`src/rtl/uart_pkg.sv`:
```
// Shared UART definitions: receiver FSM states, parity-type encodings and the
// parity helper also used by the transmit-side parity generator.
package uart_pkg;

    typedef enum logic [2:0] {
        RX_IDLE,
        RX_START,
        RX_DATA,
        RX_PARITY,
        RX_STOP
    } rx_state_t;

    localparam logic PARITY_EVEN = 1'b0;
    localparam logic PARITY_ODD  = 1'b1;

    function automatic logic calc_parity(input logic [7:0] data, input logic ptype);
        return (ptype == PARITY_ODD) ? ~^data : ^data;
    endfunction

endpackage

```
`src/rtl/uart_rx_sampler.sv`:
```
// Two-flop synchronizer for the serial line; with UART_RX_MAJORITY_EN defined it
// also keeps a 3-tap history and votes over the last three synchronized samples.
module uart_rx_sampler (
    input  logic clk,
    input  logic rst,
    input  logic rx,
    output logic rx_s,
    output logic rx_vote
);

    logic [1:0] sync_q;
    logic [1:0] sync_d;

    always_comb begin
        sync_d = {sync_q[0], rx};
    end

    always_ff @(posedge clk) begin
        if (rst) begin
            sync_q <= 2'b11;
        end else begin
            sync_q <= sync_d;
        end
    end

    assign rx_s = sync_q[1];

`ifdef UART_RX_MAJORITY_EN
    // hist_q[0] is rx_s one cycle ago, hist_q[1] two cycles ago
    logic [1:0] hist_q;
    logic [1:0] hist_d;

    always_comb begin
        hist_d = {hist_q[0], rx_s};
    end

    always_ff @(posedge clk) begin
        if (rst) begin
            hist_q <= 2'b11;
        end else begin
            hist_q <= hist_d;
        end
    end

    assign rx_vote = (rx_s & hist_q[0]) | (rx_s & hist_q[1]) | (hist_q[0] & hist_q[1]);
`else
    assign rx_vote = rx_s;
`endif

endmodule

```
`src/rtl/uart_rx.sv`:
```
// UART receiver: 8N1 / 8-parity-1 frames, one-cycle valid strobe with parity and
// framing status. Define UART_RX_MAJORITY_EN for 3-sample majority voting per bit.
module uart_rx
    import uart_pkg::*;
#(
    parameter int CLK_PER_BIT = 868,
    parameter int PARITY_ON   = 0,
    parameter int PARITY_TYPE = 1
) (
    input  logic       clk,
    input  logic       rst,
    input  logic       rx,
    output logic [7:0] data_out,
    output logic       valid,
    output logic       parity_err,
    output logic       frame_err,
    output logic       busy
);

    localparam int CNT_W = $clog2(CLK_PER_BIT);
    localparam int MID   = (CLK_PER_BIT - 1) / 2;
    localparam logic [CNT_W-1:0] CNT_MID  = CNT_W'(MID);
    localparam logic [CNT_W-1:0] CNT_LAST = CNT_W'(CLK_PER_BIT - 1);
    localparam logic PTYPE = (PARITY_TYPE == 1) ? PARITY_ODD : PARITY_EVEN;

    logic rx_s;
    logic rx_vote;

    uart_rx_sampler u_sampler (
        .clk     (clk),
        .rst     (rst),
        .rx      (rx),
        .rx_s    (rx_s),
        .rx_vote (rx_vote)
    );

    rx_state_t        state_q, state_d;
    logic [CNT_W-1:0] cnt_q, cnt_d;
    logic [2:0]       bit_idx_q, bit_idx_d;
    logic [7:0]       shreg_q, shreg_d;
    logic             armed_q, armed_d;
    logic             perr_q, perr_d;
    logic             stop_bit_q, stop_bit_d;
    logic             deliver_q, deliver_d;
    logic [7:0]       data_out_q, data_out_d;
    logic             valid_q, valid_d;
    logic             parity_err_q, parity_err_d;
    logic             frame_err_q, frame_err_d;
    logic             tick;
    logic             act;

    // tick marks the nominal sample point; act is when the FSM consumes the sample
    always_comb begin
        if (state_q == RX_START) begin
            tick = (cnt_q == CNT_MID);
        end else begin
            tick = (state_q != RX_IDLE) && (cnt_q == CNT_LAST);
        end
    end

`ifdef UART_RX_MAJORITY_EN
    // The vote needs the sample after the nominal point, so act lags tick by one
    logic act_q, act_d;
    always_comb begin
        act_d = tick;
    end
    always_ff @(posedge clk) begin
        if (rst) begin
            act_q <= 1'b0;
        end else begin
            act_q <= act_d;
        end
    end
    assign act = act_q;
`else
    assign act = tick;
`endif

    always_comb begin
        state_d      = state_q;
        cnt_d        = tick ? '0 : cnt_q + 1'b1;
        bit_idx_d    = bit_idx_q;
        shreg_d      = shreg_q;
        armed_d      = armed_q;
        perr_d       = perr_q;
        stop_bit_d   = stop_bit_q;
        deliver_d    = 1'b0;
        data_out_d   = data_out_q;
        valid_d      = 1'b0;
        parity_err_d = parity_err_q;
        frame_err_d  = frame_err_q;

        case (state_q)
            RX_IDLE: begin
                cnt_d = '0;
                if (rx_s) begin
                    armed_d = 1'b1;
                end
                if (armed_q && !rx_s) begin
                    state_d = RX_START;
                    perr_d  = 1'b0;
                end
            end
            RX_START: begin
                if (act) begin
                    if (!rx_vote) begin
                        state_d   = RX_DATA;
                        bit_idx_d = 3'd0;
                    end else begin
                        state_d = RX_IDLE;
                    end
                end
            end
            RX_DATA: begin
                if (act) begin
                    shreg_d   = {rx_vote, shreg_q[7:1]};
                    bit_idx_d = bit_idx_q + 3'd1;
                    if (bit_idx_q == 3'd7) begin
                        state_d = (PARITY_ON != 0) ? RX_PARITY : RX_STOP;
                    end
                end
            end
            RX_PARITY: begin
                if (act) begin
                    if (rx_vote != calc_parity(shreg_q, PTYPE)) begin
                        perr_d = 1'b1;
                    end
                    state_d = RX_STOP;
                end
            end
            RX_STOP: begin
                if (act) begin
                    // A low stop bit disarms so a held-low line yields only one frame
                    stop_bit_d = rx_vote;
                    armed_d    = rx_vote;
                    deliver_d  = 1'b1;
                    state_d    = RX_IDLE;
                end
            end
            default: begin
                state_d = RX_IDLE;
            end
        endcase

        if (deliver_q) begin
            data_out_d   = shreg_q;
            parity_err_d = perr_q;
            frame_err_d  = ~stop_bit_q;
            valid_d      = 1'b1;
        end
    end

    always_ff @(posedge clk) begin
        if (rst) begin
            state_q      <= RX_IDLE;
            cnt_q        <= '0;
            bit_idx_q    <= 3'd0;
            shreg_q      <= 8'h00;
            armed_q      <= 1'b0;
            perr_q       <= 1'b0;
            stop_bit_q   <= 1'b1;
            deliver_q    <= 1'b0;
            data_out_q   <= 8'h00;
            valid_q      <= 1'b0;
            parity_err_q <= 1'b0;
            frame_err_q  <= 1'b0;
        end else begin
            state_q      <= state_d;
            cnt_q        <= cnt_d;
            bit_idx_q    <= bit_idx_d;
            shreg_q      <= shreg_d;
            armed_q      <= armed_d;
            perr_q       <= perr_d;
            stop_bit_q   <= stop_bit_d;
            deliver_q    <= deliver_d;
            data_out_q   <= data_out_d;
            valid_q      <= valid_d;
            parity_err_q <= parity_err_d;
            frame_err_q  <= frame_err_d;
        end
    end

    assign data_out   = data_out_q;
    assign valid      = valid_q;
    assign parity_err = parity_err_q;
    assign frame_err  = frame_err_q;
    assign busy       = (state_q != RX_IDLE);

endmodule

```
`config.mk`:
```
export PLATFORM = asap7
export DESIGN_NAME = uart_rx
export DESIGN_NICKNAME = d
export VERILOG_FILES = /design/src/rtl/uart_pkg.sv /design/src/rtl/uart_rx_sampler.sv /design/src/rtl/uart_rx.sv
export SDC_FILE = /design/constraint.sdc
export NUM_CORES = 1
export LEC_CHECK = 0
export ABC_CLOCK_PERIOD_IN_PS = 490
export BUFFER_PORTS_ARGS = -buffer_cell BUFx2_ASAP7_75t_R
export CAP_MARGIN = 15
export CORE_ASPECT_RATIO = 0.6
export CORE_MARGIN = 1.5
export CORE_UTILIZATION = 57
export CORNER = WC
export DETAILED_ROUTE_END_ITERATION = 12
export PLACE_DENSITY_LB_ADDON = 0.1
export RECOVER_POWER = 25
export SYNTH_ARGS = -nofsm -noshare
export SYNTH_HDL_FRONTEND = slang
export SYNTH_SLANG_ARGS = --single-unit
export TNS_END_PERCENT = 5
```
`constraint.sdc`:
```
# times in ps, capacitances in fF
create_clock -name clk -period 490 [get_ports clk]
set_clock_uncertainty 10 [all_clocks]
set_input_delay 24.5 -clock clk [delete_from_list [all_inputs] [get_ports clk]]
set_output_delay 24.5 -clock clk [all_outputs]
set_load 1 [all_outputs]
```
Yosys cells after proc, flatten, opt, wreduce, memory -nomap -nowiden. Index checks and enable logic that the tools add are counted. Widths: inputs -> output; s select.

Equal/unequal tests: 17. Add/sub/neg operators: 2. Bitwise logic cells: 2. Mux-type cells: 22. Reductions and logical operators: 17.

Operator list (number): $mux 3 (9); $ne 2x2->1 const B (8); $pmux 3 s5 (1); $add 10x1->10 const B (1); $eq 10x10->1 const B (1); $eq 10x9->1 const B (1); $mux 1 (8); $reduce_and 4->1 (2); $reduce_xnor 8->1 (1); $eq 3x2->1 const B (2); $eq 3x3->1 const B (2); $pmux 3 s2 (1); $reduce_and 6->1 (1); $reduce_bool 2->1 (3); $pmux 1 s2 (2); $reduce_and 2->1 (2); $add 3x1->3 const B (1); $eq 3x1->1 const B (1); $logic_not 3->1 (1); $reduce_and 3->1 (1); $reduce_bool 3->1 (1); $reduce_or 3->1 (1); $logic_and 1x1->1 (2); $mux 2 (1); other kinds (5) (6).

Input port bits: 3. Register bits: 41. Output and inout bits: 12. Logic and storage cells: 73.

Depth between registers and ports, before layout. Gate-level depths: netlist (run 1).

Depth in word-level cells: 5. Depth in mapped cells: 9. Gate-level depth less buffers: 6.

Cells and area by module. Synthesis (run 1) repeated with hierarchy kept, for this count alone.

Cell total of the unflattened synthesis: 247. Area total of the unflattened synthesis: 30.603 um2.

Modules (own cells, without submodules): uart_rx (cells an instance 240, instances 1, area an instance 29.524 um2); uart_rx_sampler (cells an instance 7, instances 1, area an instance 1.079 um2).

Worst setup path before layout (run 1). OpenSTA, ideal clock, no wires.

Path kind: reg2reg. Start: reg cnt_q[1]. End: reg cnt_q[9]. Path buffers: 0. Slack: 33.5 ps. Arrival time: 419.0 ps. Clock period less this slack: 456.5 ps. Cell stages (with the launch flop): 7. Cells stage by stage: DFFHQNx1 > OR4x2 > OR2x2 > OR3x1 > OR3x1 > XOR2x2 > AND2x4.

Word-level cells in the longest chain between the ends: 4.

RTL lines: start: declaration (RTL line uart_rx.sv:38) `logic [CNT_W-1:0] cnt_q, cnt_d;`; start signal: assignment (RTL line uart_rx.sv:169) `cnt_q <= cnt_d;`; parallel branches: the longest is 4 deep, another holds $add 10x1->10.

Several ways; the timed one is not identified. A chain may end at the register's enable or synchronous reset.

Final worst setup path (run 1).
Start: reg state_q[1]. End: reg shreg_q[6].

Word-level cells in the longest chain between the ends: 4.

RTL lines: start: declaration (RTL line uart_rx.sv:37) `rx_state_t state_q, state_d;`; start signal: assignment (RTL line uart_rx.sv:168) `state_q <= state_d;`; $reduce_bool 3->1 (RTL line uart_rx.sv:57) `tick = (state_q != RX_IDLE) && (cnt_q == CNT_LAST);`; $logic_and 1x1->1 (RTL line uart_rx.sv:57); $mux 1 (RTL line uart_rx.sv:54) `if (state_q == RX_START) begin`; $reduce_and 2->1 (no source line) *; end signal: assignment (RTL line uart_rx.sv:171) `shreg_q <= shreg_d;`; end: declaration (RTL line uart_rx.sv:40) `logic [7:0] shreg_q, shreg_d;`.

Mark *: on every way between the ends. The rest lies on a longest branch, timed or not.

==> flow_results.org, run 1 <==
** Timing
- Final hold violation count :: 0
- In the finished design, the share of the clock period the worst path needs comes to 0.9570.
- Worst hold-check slack :: 7.909 ps
- Worst slew margin :: 0.1984
- Slew of the pin with the lowest slew margin :: 256.5 ps
- Setup violations remaining at the end of the flow were counted as 0.
- Number of max-slew violations in the final report :: 0
- Setup repair after global routing missed its margin :: no
- Adding up every negative setup slack in the final design gives 0 ps.
- Post-layout worst setup margin :: 21.06 ps
- Timing would allow up to 2.132 GHz.
- The worst path needs 468.9 ps of the cycle, external delays included.

** Route
- After detailed routing, the average wire length per cell comes to 1.582 um.
- In the final routing, the length of wire on M2 measures 210 um.
- After detailed routing, the total wire length is 435 um.
- The routed design uses 176 um of M3 wire.
- M4 routed WL :: 40 um
- Antenna-violating nets left :: 0
- Via density per instance :: 6.571
- After detailed routing, the number of remaining DRC violations is 0.
- Via Count :: 1807
- First-pass detailed-route iteration total :: 3
- DRC violation total after the first TritonRoute iteration :: 71

** CTS
- In this run, CTS created clock tree buffers numbering 5.
- Counting along the longest clock path gives a buffer depth of 2.
- CTS built an H-tree with a depth of 2.
- Clock insertion delay at the later pin of the skew report :: 82 ps
- Setup repair bufs after CTS :: 0
- The tree is rooted in a BUFx2.
- After clock tree synthesis, the clock-pin slew on the worst setup and hold paths is 59 ps.
- Clock tree from TritonCTS :: built
- Clock sink count :: 41

** Cells and area
- Area taken by flip-flops and latches :: 11.96 um2
- The library cells used most frequently in the layout, excluding fill and tap cells, are DFFHQNx1 (41), INVx1 (35), BUFx2 (32), NAND2x1 (24).
- The multi-input combinational cells in the finished layout cover a total of 12.80 um2.
- Ratio of cells with drive above 1 in the final layout :: 0.3376
- After filler insertion, the fill cell instance count of the layout stands at 253.
- Fin nets :: 239
- Area growth syn-to-layout :: 6.224%
- The library cell used most frequently in the layout, excluding fill and tap cells, is DFFHQNx1.
- 0 antenna diodes ended up in the layout.
- Post-route cell area :: 30.36 um2
- Fin cells :: 275

** Global route
- Summed over all layers, the global routing overflow is 0.
- Maximum number of pins on one net before global-route repair :: 29
- In the global route stage, overall resource usage came out at 0.05406.
- The number of global-route vias before repair is 1641.
- Wire length of the first global-routing pass :: 722 um

** Power and ir drop
- For this design the total switching power over the nets is 30.95 uW.
- For this design the static power due to leakage is 0.4115 uW.
- Power spread over the standard cell area amounts to 4651 nW/um2.
- Switching share of total power :: 0.2192
- The share of total power dissipated in combinational logic is 0.061.
- Proportion of power drawn by flip-flops and latches :: 0.562
- The share of total power dissipated in the clock network is 0.376.
- Across the VDD grid, the largest voltage drop is 2.078 mV.
- The internal power of the cells totals 109.8 uW.

** Floorplanning
- Total number of placement rows :: 19
- From left edge to right edge, the die measures 12.14 um.
- In this run the vertical extent of the chip is 8.485 um.
- The die covers 103.0 um2.
- Area of the placeable core :: 46.82 um2
- During I/O placement, the number of pins put on the boundary was 15.
- For this configuration, the core starts out at a cell density of 0.6104.

** Placed design
- Number of port buffers :: 14
- Detailed placement finished with a half-perimeter wire length of 330 um.
- Post-Place Cell Area :: 29.00 um2
- The congestion estimate from routability-driven global placement came to 0.5335.
- In this run, placement finished with an instance count of 262.
- Before CTS, the worst setup slack after placement is 30.96 ps.

** Logic synthesis
- In the synthesized netlist, the number of instances is 232.
- Synth area leaders :: DFFHQNx1 (42%), OA211x2 (7.8%), NAND2x1 (7.3%)
- Synthesized net count :: 235
- In this run the mean area of a mapped cell was 0.1232 um2.
- Of the synthesized area, sequential elements account for 0.4184.
- Number of distinct library cells after synthesis :: 26
- Counting flops and latches in the post-synthesis netlist gives 41.
- The cell area that synthesis handed to floorplanning was 28.58 um2.
- Syn. warnings :: 1
- The share of synthesized area in the top cell type comes to 0.4184.
- The largest total area in the synthesized netlist belongs to DFFHQNx1.

** Worst setup path
- The worst setup path is captured at a flip-flop.
- Data on the critical path arrives at its endpoint at 538 ps.
- Critical path data required time :: 559 ps
- The worst setup path is launched from a flip-flop.
- Maximum fanout along the worst path :: 12
- The setup check on the worst reg-to-reg path leaves a slack of 21 ps.
- WS Path Type :: reg2reg

** Status
- Outcome :: completed

** Flow run
- Max-cap viol count :: 0

** Hold path
- Worst hold path class :: in2reg
## kinds of logic (layout without fill, tap and decap cells)
group / after synthesis / after routing / share of synthesized area
DFF: 41 / 41 / 0.4184
buffers and inverters: 65 / 70 / 0.1337
and+or+nand+nor: 77 / 77 / 0.2429
AOI/OAI and AO/OA: 40 / 40 / 0.1546
xor gates and xnor gates: 9 / 9 / 0.05051
## repair_timing
| action | 4_1_cts | 5_1_grt |
|---|---|---|
| hold endpoints to repair | 4 | 0 |
| hold buffers | 5 | 0 |
| resized for setup | 0 | 0 |
## metal layers
layer  GRT usage  share of wire  vias to the layer above
M3       0.08874           0.40                       94
M2        0.1417           0.48                      953
M1             -              -                      748
M6             0              0                        0
M7             0              0                        -
M4       0.01950          0.092                       12
M5       0.01435          0.018                        0
## metrics by stage
stage / utilization / total power (uW)
6_report: 0.6484 / 141.2
5_1_grt: 0.6484 / 144.6
4_1_cts: 0.6484 / 141.8
3_5_place_dp: 0.6194 / 90.84
3_3_place_gp: 0.6194 / 90.67
2_1_floorplan: - / 90.32
## area by class of cell
class / instances / share of cell area
Multi-Input combinational cell: 126 / 0.4217
Tap cell: 38 / 0.03650
Inverter: 35 / 0.05043
Sequential cell: 41 / 0.3939
Clock buffer: 7 / 0.03026
Timing Repair Buffer: 27 / 0.06484
Clock inverter: 1 / 0.002402
## power groups by stage
stage / sequential (uW) / combinational (uW) / clock, uW
after floorplan: 82.8 / 7.53 / 0
after global placement: 82.8 / 7.92 / 0
after detailed placement: 82.8 / 8.06 / 0
after CTS: 79.4 / 8.64 / 53.7
after global routing: 79.5 / 9.07 / 56.1
final: 79.4 / 8.67 / 53.1
## synth_stat cells
master    number
DFFHQNx1      41
INVx1         35
BUFx2         27
NAND2x1       24
AND3x1        19
OA211x2       19
AO21x1        11
AND2x2         7
NOR2x1         7
OR3x1          7
XNOR2x2        6
AND4x1         5
OR2x2          4
OA21x2         3
OAI21x1        3
XOR2x2         3
BUFx3          2
AND2x4         1
AND5x1         1
AO221x1        1
AO32x1         1
AO33x2         1
AOI211x1       1
BUFx6f         1
OR4x1          1
OR4x2          1
## worst paths after layout
kind,from,endpoint,cells past startpoint
setup reg to reg,state_q[1],shreg_q[6],6
hold reg to reg,u_sampler.sync_q[0],u_sampler.sync_q[1],1
hold / removal,rst,armed_q,4
setup / recovery,state_q[1],shreg_q[6],6
## sequential cells by signal (all words and copies together) (netlist names)
name and flops:
deliver_q 1, bit_idx_q 3, u_sampler.sync_q 2, state_q 3
stop_bit_q 1, perr_q 1, data_out 8, shreg_q 8
parity_err 1, frame_err 1, cnt_q 10, valid 1
armed_q 1
## critical path: stages (launching register included)
cell	delay (ps)
DFFHQNx1	110
AND2x2	52
AND5x1	61
OA21x2	54
BUFx2	66
NAND2x1	47
OA211x2	65
Power figures use the tool's default switching activity.
==> run 2, diff against run 1 <==
Settings changed: SYNTH_HIERARCHICAL set to 1, SYNTH_MINIMUM_KEEP_SIZE set to 0.
==> run 2 against run 1 <==
Worst hold slack better by 13 ps. Core utilization is 3.3 points lower. Sequential power is 1% lower. Synthesized cell count rose by 6.5%. Count of clock-buffer cells in the layout is 1 lower. Global-route usage increased by 0.19 points. Largest cell class unchanged. Highest routed layer unchanged.
==> flow_results.org, run 2 <==
** Timing
- Of the available clock period, the critical path in the final layout requires 0.9652.
- Number of max-slew violations in the final report :: 0
- Slew of the pin with the lowest slew margin :: 266.3 ps
- Setup repair after global routing missed its margin :: no
- Setup violations remaining at the end of the flow were counted as 0.
- Final hold violation count :: 0
- Max Clk Rate :: 2.115 GHz
- Setup total negative slack on the finished layout was measured at 0 ps.
- Minimum clock period after layout :: 472.9 ps
- Worst hold-check slack :: 20.55 ps
- The worst pin sits at a relative slew slack of 0.1679.

** Worst setup path
- The slowest stage of the critical path is the DFFHQNx1 cell.
- WS Path Type :: reg2reg
- Largest stage delay on the critical path :: 132 ps
- Arrival @ worst endpoint :: 521 ps
- Worst setup SP type :: flip-flop
- Maximum fanout along the worst path :: 10
- Type of element capturing the critical path :: flip-flop
- Worst path cell trace :: NAND2x2 > OR3x1 > OR2x2 > AO21x1 > AND3x1 > AND3x2
- At the worst endpoint, the required time is 538 ps.

** Route
- Once detail routing completed, the nets flagged for antenna violations numbered 0.
- The detailed router finished its first iteration with 70 violations.
- After detailed routing, the number of remaining DRC violations is 0.
- The first TritonRoute pass finished after 3 iterations.
- The routed layout has 1903 vias.
- The final layout contains routed wiring with a total length of 471 um.
- After detailed routing, the average wire length per cell comes to 1.653 um.
- Via density per instance :: 6.677

** Cells and area
- Utilization after layout :: 0.6158
- Fin nets :: 249
- Number of flip-flops under the largest register name :: 10
- Most frequent standard cell in the layout excluding fill and tap cells :: DFFHQNx1
- Relative to the synthesized area, the layout overhead comes to 2.098%.
- Leaving out fill and tap cells, the most frequent cells in the layout are DFFHQNx1 (41), INVx1 (40), BUFx2 (27), NAND2x1 (25), OA211x2 (22).
- Of the cells placed in the final design, the portion with a size suffix greater than 1 is 0.3633.
- Diode insertion count for antenna repair :: 0
- The register with the most flip-flops in the final layout is cnt_q.

** Logic synthesis
- DFFHQNx1 takes more of the synthesized area than any other cell.
- The share of synthesized area in the top cell type comes to 0.3907.
- Commonest cells in the netlist :: DFFHQNx1 (41), INVx1 (40), NAND2x1 (25), OA211x2 (22), BUFx2 (19)
- Counting flops and latches in the post-synthesis netlist gives 41.
- Sequential fraction of the synthesis area :: 0.3907
- Synthesized net count :: 250
- Avg Inst Size Synth :: 0.1239 um2
- Counting distinct cell types in the post-synthesis netlist gives 31.
- Ys flop type :: DFFHQNx1
- Synth area leaders :: DFFHQNx1 (39%), OA211x2 (8.4%), NAND2x1 (7.1%)
- Share of synthesized registers carrying an async set or reset :: 0
- Mapped cell area :: 30.60 um2
- Syn. warnings :: 33
- After technology mapping, the gate count stands at 247.
- The most common cell in the synthesized netlist is DFFHQNx1.

** Global route
- The first global-routing pass estimated 791 um of wire.
- Total routing usage reported by global routing :: 0.05591
- Entering global routing, the biggest net connects 22 pins.
- Grt ovf :: 0
- Via count of the first global-routing pass :: 1687

** Floorplanning
- Total number of placement rows :: 20
- Area of the placeable core :: 50.74 um2
- From left edge to right edge, the die measures 12.46 um.
- Die area :: 108.1 um2
- Effective utilization at floorplan :: 0.6032
- I/O pin count :: 15
- From bottom edge to top edge, the die measures 8.675 um.

** Hold path
- Worst hold path class :: in2reg

** CTS
- After clock tree synthesis, the clock-pin slew on the worst setup and hold paths is 54 ps.
- In this run the post-CTS setup repair buffer count came out at 0.
- The later pin in the worst-skew pair is clocked with a latency of 78 ps.
- The clock passes through at most 2 buffers.
- Buffers inserted to repair hold after CTS numbered 6.
- The H-tree generated during clock tree synthesis spans 2 levels.
- The cell sitting at the root of the clock tree is a BUFx2.
- Count of instances resized after the clock tree is built :: 0
- Clock sink count :: 41
- Clock tree synthesis inserted a total of 5 buffers.
- TritonCTS built the clock tree.

** Flow run
- Max-cap viol count :: 0

** Placed design
- The congestion estimate from routability-driven global placement came to 0.5214.
- Half-perimeter wire length after detailed placement :: 359 um
- Number of port buffers :: 14

** Power and ir drop
- For this design the ratio of total power to cell area is 3905 nW/um2.
- Leakage Power :: 0.4291 uW
- IR analysis of the VDD net gives a maximum drop of 1.565 mV.

** Status
- Outcome :: completed
[run 2: stage by stage]
step                      cell area, um2  setup WS (ps)  std cells  power [uW]
after floorplan                    30.60          59.21        247       86.56
after global routing               31.24          3.101        285       125.4
after CTS                          31.30          18.92        285       122.7
final                              31.24          17.08        285       122.0
after global placement             30.30          42.42        273       87.24
after detailed placement           30.30          26.09        273       87.30
[run 2: path summary, 6_finish.rpt]
path | startpoint | endpoint | slack, ps | depth (start not counted)
max | state_q[1] | cnt_q[9] | 17 | 6
min | rst | u_sampler/sync_q[1] | 21 | 5
max reg2reg | state_q[1] | cnt_q[9] | 17 | 6
min reg2reg | u_sampler/sync_q[0] | u_sampler/sync_q[1] | 65 | 1
[run 2: worst max-delay path, delay by kind of cell (launching register included)]
family	cells	cell delay, ps
simple gates	5	272
flops	1	132
compound gates	1	36
[run 2: cells by family after synthesis]
family,Yosys count,synth area share
AOI/OAI and AO/OA,42,0.1586
xor gates and xnor gates,11,0.05812
buffers and inverters,72,0.1472
and+or+nand+nor,81,0.2454
DFF,41,0.3907
[run 2: power breakdown]
part           leakage [uW]  total (uW)  internal, uW  switching (uW)
Combinational         0.314        5.85          2.70            2.84
Sequential            0.106        78.5          77.9           0.513
Clock               0.00896        37.6          14.9            22.7
[run 2: final cells by class]
cell class	instances	area (um2)
Fill cell	277	19.49
Multi-Input combinational cell	134	14.08
Sequential cell	41	11.96
Inverter	42	1.866
Timing Repair Buffer	22	1.604
Tap cell	40	1.166
Clock buffer	6	0.5686
[run 2: per-layer routing]
metal  wire length, um  vias to the layer above  track usage
M1                   -                      780            -
M2                 224                     1018       0.1556
M3                 195                       94      0.08809
M4                  47                       11      0.02281
M5                   4                        0      0.01029
M6                   0                        0            0
M7                   0                        -            0
==> run 3, diff against run 2 <==
Settings changed: ABC_CLOCK_PERIOD_IN_PS 490 to 444.
Clock period 490 ps to 444 ps, I/O delays scaled along.
==> run 3 against run 2 <==
Final area grew 2.6%. Global-route usage about the same. Count of clock-buffer cells in the layout is 1 higher. Fmax up 9.5%.
==> flow_results.org, run 3 (synthesized netlist as in run 2, its figures left out) <==
** Route
- M4 routed WL :: 48 um
- First-pass detailed-route iteration total :: 3
- The final route contains 1935 vias.
- After detailed routing, the number of remaining DRC violations is 0.
- Total M3 wirelength after detailed routing :: 199 um
- Antenna-violating nets left :: 0
- The detailed router put a total of 223 um of wire on M2.
- DRC violation total after the first TritonRoute iteration :: 45
- Average wire per standard cell :: 1.616 um
- Aggregate routed wire length :: 480 um
- Via density per instance :: 6.515

** Power and ir drop
- The completed layout was analyzed and its total power is 134.9 uW.
- Peak ir drop on the vdd network :: 1.804 mV
- Clk pwr share :: 0.308
- Portion of total power attributed to combinational logic :: 0.050
- Switching share of total power :: 0.2274
- Sw power :: 30.68 uW
- Proportion of power drawn by flip-flops and latches :: 0.642
- Leakage Power :: 0.4466 uW
- Cell internal power was estimated by the tool at 103.8 uW.
- Dividing total power by cell area gives a power density of 4209 nW/um2.

** Worst setup path
- The worst setup path is launched from a flip-flop.
- Together, buffers and inverters on the worst path number 0.
- Launching element of the worst setup path :: cnt_q[1]
- Critical path data required time :: 494 ps
- The slowest stage of the critical path is the DFFHQNx1 cell.
- WS Path Type :: reg2reg
- Cell type with the highest occurrence count on the critical path :: OR3x1
- The signal on the critical path passes through OR3x1 > OR2x2 > OR3x1 > OR3x1 > OAI21x1 > AND3x2.
- Maximum fanout along the worst path :: 4
- Largest stage delay on the critical path :: 108 ps
- Arrival @ worst endpoint :: 482 ps
- In this run the critical register-to-register path is launched from cnt_q[1].
- Type of element capturing the critical path :: flip-flop
- Broken down by cell family, the worst path's largest delay share belongs to simple AND/OR/NAND/NOR gates.

** CTS
- Clock tree from TritonCTS :: built
- Clock tree synthesis inserted a total of 5 buffers.
- Library cell used as clock root buffer :: BUFx2
- Clock transition at the register clock pins on the worst setup and hold paths after CTS :: 57 ps
- Clock tree synthesis found a total of 41 sinks.
- Clock insertion delay at the later pin of the skew report :: 80 ps
- Number of levels in the clock H-tree :: 2
- Worst-case clock buffer depth :: 2

** Cells and area
- Register bank with the most flops :: cnt_q
- Leaving out fill and tap cells, the most frequent cell in the layout is DFFHQNx1.
- Fin nets :: 259
- 0 antenna diodes ended up in the layout.
- Of the cells placed in the final design, the portion with a size suffix greater than 1 is 0.3969.
- Filler cells :: 275
- Area growth syn-to-layout :: 4.718%
- Leaving out fill and tap cells, the most frequent cells in the layout are DFFHQNx1 (41), INVx1 (40), BUFx2 (38), NAND2x1 (25), OA211x2 (22).
- Utilization after layout :: 0.6316
- Number of flip-flops under the largest register name :: 10

** Timing
- Headroom to the max-slew limit came out at 0.1709.
- Setup repair after global routing missed its margin :: no
- Slew of the pin with the lowest slew margin :: 265.3 ps
- Number of max-slew violations in the final report :: 0
- Period utilisation layout :: 0.9725
- Counting I/O delays and the setup requirement, the final critical path takes 431.8 ps.
- Count of endpoints failing setup in the final report :: 0
- Max Clk Rate :: 2.316 GHz
- Final sum of negative setup slack :: 0 ps
- After layout, the worst setup slack is 12.22 ps.
- The final hold violation count was 0.
- Worst hold-check slack :: 16.06 ps

** Placed design
- Routability-driven placement finished with a final weighted congestion of 0.5079.
- Placement-stage worst setup slack :: 15.27 ps
- Summed over all nets, the half-perimeter wirelength after detailed placement is 372.5 um.
- Port buffering added 14 buffers.

** Global route
- The first global-routing pass estimated 780 um of wire.
- Grt ovf :: 0
- Entering global routing, the biggest net connects 22 pins.
- The number of global-route vias before repair was 1727.
- Total routing usage reported by global routing :: 0.05598

** Hold path
- Hold Crit Start :: rst
- Worst hold path class :: in2reg

** Floorplanning
- The die covers 108.1 um2.
- Die boundary width :: 12.46 um
- The region available for standard cell placement spans 50.74 um2.
- In this run the vertical extent of the chip is 8.675 um.
- Effective utilization at floorplan :: 0.6032
- I/O pin count :: 15
- In this run the core area contains 20 standard-cell rows.

** Flow run
- The tool flagged a number of max-cap violations equal to 0.

** Status
- The run finished with clean final reports.
==> run 3: cell count changes in the layout (fill, tap and decap cells not counted), sizes merged <==
cell  previous run  this run
BUF             28        39
INV             42        43
==> run 3: final timing paths <==
path / to / slack (ps) / cells past startpoint
max: cnt_q[9] / 12 / 6
min: deliver_q / 16 / 5
max reg2reg: cnt_q[9] / 12 / 6
min reg2reg: u_sampler/sync_q[1] / 64 / 1
==> run 3: power by group through the flow <==
| stage | Sequential, uW | Combinational, uW | Clock [uW] |
|---|---|---|---|
| 2_1_floorplan | 90.3 | 5.15 | 0 |
| 3_3_place_gp | 90.4 | 6.01 | 0 |
| 3_5_place_dp | 90.4 | 6.11 | 0 |
| 4_1_cts | 86.7 | 6.72 | 42.0 |
| 5_1_grt | 86.8 | 7.01 | 45.1 |
| 6_report | 86.7 | 6.70 | 41.5 |
==> run 3: per-layer routing <==
layer	vias to the layer above	global-route usage	share of wire
M1	801	-	-
M2	1017	0.1502	0.46
M3	102	0.09150	0.41
M4	15	0.02206	0.10
M5	0	0.01296	0.017
M6	0	0	0
M7	-	0	0
==> run 3: per-stage QoR <==
stage / instance area (um2) / std cells
after floorplan: 30.60 / 247
after global placement: 30.95 / 282
after detailed placement: 30.95 / 282
after CTS: 31.94 / 295
after global routing: 32.05 / 297
final: 32.05 / 297
==> run 3: layout make-up <==
class | instances | area (um2) | share of cell area
clock buffers | 7 | 0.5540 | 0.01729
clock inverters | 1 | 0.07290 | 0.002275
inverters | 42 | 1.866 | 0.05823
multi-input cells | 134 | 14.10 | 0.4399
flip-flops and latches | 41 | 11.96 | 0.3731
well taps | 40 | 1.166 | 0.03640
repair buffers | 32 | 2.333 | 0.07279
==> run 3: timing repair <==
| action | 4_1_cts | 5_1_grt |
|---|---|---|
| setup endpoints to repair | 0 | 7 |
| endpoints found under the hold margin | 6 | 0 |
| hold buffers | 5 | 0 |
| gates resized for setup | 0 | 1 |
| setup buffers | 0 | 2 |
==> run 3: worst reg2reg max path, stage delays in order, from the launching register on <==
cell	delay [ps]
DFFHQNx1	108
OR3x1	64
OR2x2	48
OR3x1	52
OR3x1	66
OAI21x1	24
AND3x2	42
